## src/rtl/mem_pkg.sv

```systemverilog
// rtl/mem_pkg.sv - shared encodings for the multicycle memory responder
package mem_pkg;

    localparam logic [1:0] ST_IDLE   = 2'd0;
    localparam logic [1:0] ST_WAIT   = 2'd1;
    localparam logic [1:0] ST_ACCESS = 2'd2;
    localparam logic [1:0] ST_DONE   = 2'd3;

    localparam logic OP_RD = 1'b0;
    localparam logic OP_WR = 1'b1;

    localparam int DEF_DATA_W = 16;
    localparam int DEF_ADDR_W = 8;

endpackage

```

## src/rtl/mem_array.sv

```systemverilog
// rtl/mem_array.sv - single-port synchronous RAM, registered read, no reset
module mem_array
    import mem_pkg::*;
#(
    parameter int ADDR_W = DEF_ADDR_W,
    parameter int DATA_W = DEF_DATA_W
) (
    input  logic              clock,
    input  logic              we,
    input  logic [ADDR_W-1:0] addr,
    input  logic [DATA_W-1:0] din,
    output logic [DATA_W-1:0] dout
);

    logic [DATA_W-1:0] mem [0:(2**ADDR_W)-1];

    always_ff @(posedge clock) begin
        if (we) begin
            mem[addr] <= din;
        end
        dout <= mem[addr];
    end

endmodule

```

## src/rtl/mem_responder.sv

```systemverilog
// rtl/mem_responder.sv - edge-triggered memory slave with programmable wait states
// Ready pulses WAIT_CYCLES+2 edges after the accepting edge; busy covers that ready cycle.
module mem_responder
    import mem_pkg::*;
#(
    parameter int ADDR_W      = DEF_ADDR_W,
    parameter int DATA_W      = DEF_DATA_W,
    parameter int WAIT_CYCLES = 2
) (
    input  logic              clock,
    input  logic              reset_n,
    input  logic              mem_read,
    input  logic              mem_write,
    input  logic [ADDR_W-1:0] addr,
    input  logic [DATA_W-1:0] wdata,
    output logic [DATA_W-1:0] rdata,
    output logic              ready,
    output logic              busy,
    output logic              err
);

    localparam logic [3:0] WAIT_INIT = 4'(WAIT_CYCLES);
    localparam bit         NO_WAIT   = (WAIT_CYCLES == 0);

    logic [1:0]        state;
    logic [3:0]        cnt;
    logic              mem_read_d;
    logic              mem_write_d;
    logic              op_q;
    logic [ADDR_W-1:0] addr_q;
    logic [DATA_W-1:0] wdata_q;
    logic [DATA_W-1:0] dout;
    logic              req_rd;
    logic              req_wr;
    logic              ram_we;

    assign req_rd = mem_read  & ~mem_read_d;
    assign req_wr = mem_write & ~mem_write_d;
    assign ram_we = (state == ST_ACCESS) && (op_q == OP_WR);

    // The RAM reads addr_q on the ACCESS edge; DONE then forwards dout to rdata.
    mem_array #(
        .ADDR_W (ADDR_W),
        .DATA_W (DATA_W)
    ) u_array (
        .clock (clock),
        .we    (ram_we),
        .addr  (addr_q),
        .din   (wdata_q),
        .dout  (dout)
    );

    always_ff @(posedge clock or negedge reset_n) begin
        if (!reset_n) begin
            state       <= ST_IDLE;
            cnt         <= 4'd0;
            mem_read_d  <= 1'b0;
            mem_write_d <= 1'b0;
            op_q        <= OP_RD;
            addr_q      <= '0;
            wdata_q     <= '0;
            rdata       <= '0;
            ready       <= 1'b0;
            busy        <= 1'b0;
            err         <= 1'b0;
        end else begin
            mem_read_d  <= mem_read;
            mem_write_d <= mem_write;
            ready       <= 1'b0;
            err         <= 1'b0;
            if (ready) begin
                busy <= 1'b0;
            end
            case (state)
                ST_IDLE: begin
                    // busy is still set during the ready cycle, so requests there are dropped
                    if (!busy) begin
                        if (req_rd && req_wr) begin
                            err <= 1'b1;
                        end else if (req_rd || req_wr) begin
                            op_q    <= req_wr ? OP_WR : OP_RD;
                            addr_q  <= addr;
                            wdata_q <= wdata;
                            busy    <= 1'b1;
                            if (NO_WAIT) begin
                                state <= ST_ACCESS;
                            end else begin
                                cnt   <= WAIT_INIT;
                                state <= ST_WAIT;
                            end
                        end
                    end
                end
                ST_WAIT: begin
                    cnt <= cnt - 4'd1;
                    if (cnt == 4'd1) begin
                        state <= ST_ACCESS;
                    end
                end
                ST_ACCESS: begin
                    state <= ST_DONE;
                end
                ST_DONE: begin
                    if (op_q == OP_RD) begin
                        rdata <= dout;
                    end
                    ready <= 1'b1;
                    state <= ST_IDLE;
                end
                default: begin
                    state <= ST_IDLE;
                end
            endcase
        end
    end

endmodule
```

## config.mk

```make
export PLATFORM = asap7
export DESIGN_NAME = mem_responder
export DESIGN_NICKNAME = d
export VERILOG_FILES = /design/src/rtl/mem_pkg.sv /design/src/rtl/mem_array.sv /design/src/rtl/mem_responder.sv
export SDC_FILE = /design/constraint.sdc
export NUM_CORES = 2
export LEC_CHECK = 0
export BUFFER_PORTS_ARGS = -buffer_cell BUFx2_ASAP7_75t_R
export CAP_MARGIN = 15
export CORE_MARGIN = 1
export CORE_UTILIZATION = 30
export CORNER = BC
export CTS_CLUSTER_SIZE = 8
export DETAILED_ROUTE_END_ITERATION = 8
export PLACE_DENSITY = 0.59
export SLEW_MARGIN = 25
export SYNTH_ARGS = -nofsm -noshare
export SYNTH_HDL_FRONTEND = slang
export SYNTH_SLANG_ARGS = --single-unit
```

## constraint.sdc

```tcl
# times in ps, capacitances in fF
create_clock -name clock -period 236 [get_ports clock]
set_input_delay 47.2 -clock clock [delete_from_list [all_inputs] [get_ports clock]]
set_output_delay 47.2 -clock clock [all_outputs]
set_load 1 [all_outputs]
```

Word level (Yosys, flattened, before mapping)

Memories as Yosys holds them, arrays and structs flattened. A register that Yosys moved wholly into a read port is not among the register bits.
Cells that the tools add are included.
W data, S select, Z words.

$add $sub $neg: 1
Equal/unequal tests: 8
Muxes and demuxes: 21
Bitwise operators: 7
Reductions and logical operators: 9

Operators with widths:

| cell                  | number |
|---|---|
| $mux W1               | 12 |
| $mux W4               | 3 |
| $reduce_and A4 Y1     | 3 |
| $mux W2               | 4 |
| $ne A2 B2 Y1 const B  | 4 |
| $pmux W2 S4           | 1 |
| $pmux W4 S2           | 1 |
| $not A1 Y1            | 5 |
| $eq A2 B2 Y1 const B  | 2 |
| $eq A4 B1 Y1 const B  | 1 |
| $sub A4 B1 Y4 const B | 1 |
| $and A1 B1 Y1         | 2 |
| $eq A2 B1 Y1 const B  | 1 |
| $logic_and A1 B1 Y1   | 2 |
| $logic_not A2 Y1      | 1 |
| $reduce_and A2 Y1     | 1 |
| $reduce_bool A2 Y1    | 1 |
| $logic_or A1 B1 Y1    | 1 |

Register bits: 52
RAM bits: 4096
Input bits: 28
Output and inout port bits: 19
Logic and storage cells: 58
Memories: 1

Memory list:

| memory      | words | width | rd ports | clocked after Yosys merged registers in | write ports | RTL line        | text |
|---|---|---|---|---|---|---|---|
| u_array.mem | 256   | 16    | 1        | 1                                       | 1           | mem_array.sv:15 | `logic [DATA_W-1:0] mem [0:(2**ADDR_W)-1];` |

Logic depth before layout (Yosys ltp)

Depth after elaboration: 7
Gate-level depth with buffers: 11
Mapped depth without buffers: 7

By module

Synthesis repeated with hierarchy kept, for this count alone.

Cell total of the unflattened synthesis: 22003
Area total of the unflattened synthesis: 2754.964 um2

By module, submodules not included:

| module        | instances | cells each | area each (um2) | seq. area each (um2) |
|---|---|---|---|---|
| mem_array     | 1         | 21777      | 2720.803        | 1199.059 |
| mem_responder | 1         | 226        | 34.161          | 19.712 |

Least setup slack after synthesis

OpenSTA, ideal clock, no wires.

Path kind: reg-to-reg
Start point: register addr_q[3]
End point: memory u_array.mem[10][10] in the netlist's numbering
Library setup time: 14.6 ps
Arrival: 247.3 ps
Data required time: 221.4 ps
Slack: -25.8 ps
Stages on the path, launching flop included: 10
Path buffers: 5
Clock period less this slack: 261.8 ps
Cells stage by stage: DFFASRHQNx1 > INVx1 > NAND2x1 > BUFx2 > BUFx2 > BUFx2 > OR3x1 > BUFx2 > BUFx2 > AOI21x1

RTL lines:

| element                  | RTL line            | text |
|---|---|---|
| start: declaration       | mem_responder.sv:30 | `logic [ADDR_W-1:0] addr_q;` |
| start signal: assignment | mem_responder.sv:82 | `addr_q <= addr;` |
| end: declaration         | mem_array.sv:15     |  |

No word-level cell before the write port.

==> results.py <==
metrics = {
    "yosys": {
        "ys_ff_latch": 4164,
        "ys_seq_area_share_pct": 42.2,
        "yosysWarnings": 1,
        "yosysTopAreaCell": "DFFHQNx1",
        "synth_cell_type_count": 31,
        "synth_area_um2": 2890,
        "synth.top_cell.area_share_pct": 41.5,
        "syn_area_per_cell_um2": 0.130,
        "synth.area.top_cells": "DFFHQNx1, AOI21x1, NAND2x1, AND3x1, OA211x2",
        "netlist_instances": 22308,
    },
    "critical_path": {
        "r2r-start": "addr_q[1]",
        "timing.rr.end": "u_array.dout[14]",
        "crit_top_cell": "BUFx6f",
        "worstRegToRegCells": 11,
        "path_cells": "BUFx6f -> BUFx3 -> BUFx6f -> BUFx6f -> NAND2x1 -> OA211x2 -> OA33x2 -> AO21x1 -> AND4x1 -> OR2x2 -> OA211x2",
        "path_buf_inv": 4,
        "critPathCaptureType": "flip-flop",
        "crit_type": "flip-flop to flip-flop",
        "crit_slowest_cell": "DFFASRHQNx1",
        "cp.required_ps": 341,
        "cp_slowest_stage_delay_ps": 48,
        "crit_fanout": 48,
        "crit_family": "compound AO/OA/AOI/OAI gates",
        "r2r_slack_ps": -117,
        "crit_arrival_ps": 457,
        "worst-path-stages": 11,
        "cp-start-kind": "flip-flop",
    },
    "timing": {
        "setup_ws_ps": -117,
        "finalSetupViolCount": 4141,
        "fmax_mhz": 2840,
        "slew-limit-headroom_pct": 48.8,
        "drv_slew": 0,
        "hold_violations": 0,
        "layout_min_cycle_time_ps": 353,
        "min_period_over_period_pct": 149,
        "rsz0062_at_grt": "true",
        "skew_ps": 25.8,
        "worst_slew_pin_slew_ps": 164,
    },
    "clocking": {
        "cts_buffers": 590,
        "cts_sinks": 4164,
        "cts_root_buf": "BUFx24",
        "cts_tree": "built",
        "clock_latency_ps": 139,
        "cts_buffer_depth": 4,
        "clk_pin_slew_ps": 9,
        "cts_max_level": 6,
    },
    "drt": {
        "vias": 219132,
        "avgRoutedWirePerCell_um": 3.53,
        "drtIter0Drc": 5369,
        "drc": 0,
        "dr.pass1.iters": 5,
        "wl_um": 87700,
        "via_per_inst": 8.81,
        "ant_nets": 0,
    },
    "floorplanning": {
        "num_io_pins": 47,
        "std_cell_rows": 363,
        "start_util_pct": 30.1,
        "core_area_um2": 9620,
        "die_x_um": 100,
        "dieArea_um2": 10000,
        "die_h_um": 100,
    },
    "placed_design": {
        "gp_routability_congestion": 0.598,
        "place_ws_ps": -114,
        "dp_hpwl_um": 61100,
        "port_buffers": 46,
    },
    "pwr": {
        "p_leak_nw": 2690,
        "p_per_area_nw_per_um2": 33300,
        "seq_power_share_pct": 24.7,
        "ir_drop_mv": 16.9,
        "p_sw_share_pct": 31.4,
        "pwr-share-clk_pct": 41.9,
        "internal_power_w": 0.0775,
        "power_frac_comb_pct": 33.5,
        "switching_power_w": 0.0355,
    },
    "grt": {
        "grt_max_degree": 64,
        "first_global_vias": 185762,
        "grt_pass1_wl_um": 122000,
        "grt_use_total_pct": 9.95,
        "grt_overflow": 0,
    },
    "worst_hold_path": {
        "worstHoldEndpoint": "u_array.mem[198][13]",
        "hp-class": "flip-flop to flip-flop",
        "hold_path.startpoint": "u_array.mem[198][13]",
        "hold_depth": 1,
    },
    "cells_and_area": {
        "antennaDiodeCount": 0,
        "layout.nets": 23536,
        "drive_gt1_share_pct": 33.0,
        "fin_util_pct": 35.3,
        "syn2layout_area_growth_pct": 17.4,
    },
    "run": {
        "drv_cap": 0,
    },
    "outcome": {
        "status": "finished, violations left",
        "violations": "negative setup slack",
    },
}
## stage by stage
stage	hold slack [ps]	instances	power (W)	TNS [ps]	cell area (um^2)
global placement	35.8	23663	0.0643	-282603	3030
floorplan	30.3	22359	0.0552	-31676	2920
CTS	0.156	24720	0.112	-222573	3360
global route	28.5	24861	0.115	-280430	3390
finish	35.6	24861	0.113	-288788	3390
detailed placement	36.1	23663	0.0643	-284396	3030
## state kept, by name (all words and copies together), names as in the netlist
| name | count |
|---|---|
| addr_q | 8 |
| busy | 1 |
| cnt | 4 |
| err | 1 |
| mem_read_d | 1 |
| mem_write_d | 1 |
| op_q | 1 |
| rdata | 16 |
| ready | 1 |
| state | 2 |
| u_array.dout | 16 |
| u_array.mem | 4096 |
| wdata_q | 16 |
## layer usage
| layer | up-vias | GRT usage [%] | wire length (um) |
|---|---|---|---|
| M3 | 14244 | 20.5 | 43000 |
| M4 | 1406 | 2.59 | 9960 |
| M5 | 12 | 1.55 | 2070 |
| M6 | 4 | 0.0510 | 52 |
| M7 | - | 0.0485 | 54 |
| M1 | 78737 | - | - |
| M2 | 124729 | 23.5 | 32600 |
## power by group through the flow
stage	clock (W)	sequential, W	combinational, W
2_1_floorplan	0	0.0285	0.0267
3_3_place_gp	0	0.0286	0.0357
3_5_place_dp	0	0.0286	0.0357
4_1_cts	0.0475	0.0279	0.0369
5_1_grt	0.0486	0.0279	0.0387
6_report	0.0473	0.0279	0.0378
## layout make-up
type	instances	area, um^2
repair buffers	2991	364
well taps	1273	37.1
fillers	41495	6220
clock buffers	617	262
repair inverters	1	0.0875
flip-flops and latches	4164	1220
inverters	2086	91.5
multi-input cells	13622	1400
tie cells	52	2.27
clock inverters	55	18.6
## Yosys cell counts
master and instances:
DFFHQNx1 4112, NAND2x1 3207, AND3x1 2936, AOI21x1 2929, INVx1 2085, OA211x2 2064, BUFx2 1935, OA21x2 1186
OA33x2 512, BUFx3 430, AO21x1 320, OR3x1 191, NAND2x2 72, AND4x1 65, DFFASRHQNx1 52, NOR2x1 48
BUFx4f 33, OR2x2 29, NOR2x2 24, BUFx6f 22, OA22x2 16, AND2x2 15, BUFx5 8, BUFx12f 6
XNOR2x2 3, AND5x1 2, OAI21x1 2, BUFx4 1, INVx2 1, OR3x2 1, TIEHIx1 1
## repair_timing
| item | CTS | global route |
|---|---|---|
| hold buffers | 240 | 0 |
| endpoints found under the setup margin | 4131 | 4133 |
| pin swaps | 82 | 128 |
| resized for setup | 442 | 384 |
| endpoints found under the hold margin | 86 | 0 |
| setup buffers | 103 | 107 |
| gates cloned | 43 | 53 |
## placed cells by master (no fill, tap or decap), types with 599 or more instances in the layout
cell,netlist,layout
AOI21x1,2929,2929
AND3x1,2936,2931
INVx1,2085,2076
BUFx3,430,1251
DFFHQNx1,4112,4112
OA211x2,2064,2064
NAND2x1,3207,3173
BUFx24,0,599
OA21x2,1186,1186
BUFx6f,22,1201
## worst register-to-register path, delay by kind of cell (launching register included)
kind,cells,stage delay (ps)
AOI/OAI and AO/OA,4,89
buffers and inverters,4,85
and+or+nand+nor,3,109
DFF,1,48
## worst max-delay path by stage
stage	end	start	slack (ps)
6_report	u_array.dout[14]	addr_q[1]	-117
5_1_grt	u_array.dout[8]	addr_q[1]	-108
4_1_cts	u_array.dout[0]	addr_q[1]	-102
3_5_place_dp	u_array.dout[9]	addr_q[1]	-114
3_3_place_gp	u_array.dout[9]	addr_q[1]	-113
2_1_floorplan	u_array.dout[1]	addr_q[1]	-12
## logic make-up (layout without fill, tap and decap cells)
group           after synthesis  after routing  synth area share, %
compound gates             7029           7029                 28.0
simple gates               6590           6590                 20.2
buf+inv                    4521           5750                 9.67
flops                      4164           4164                 42.2
xor+xnor                      3              3               0.0166
other cells                   1             52              0.00151
No activity file was read; power rests on OpenSTA's default activity.
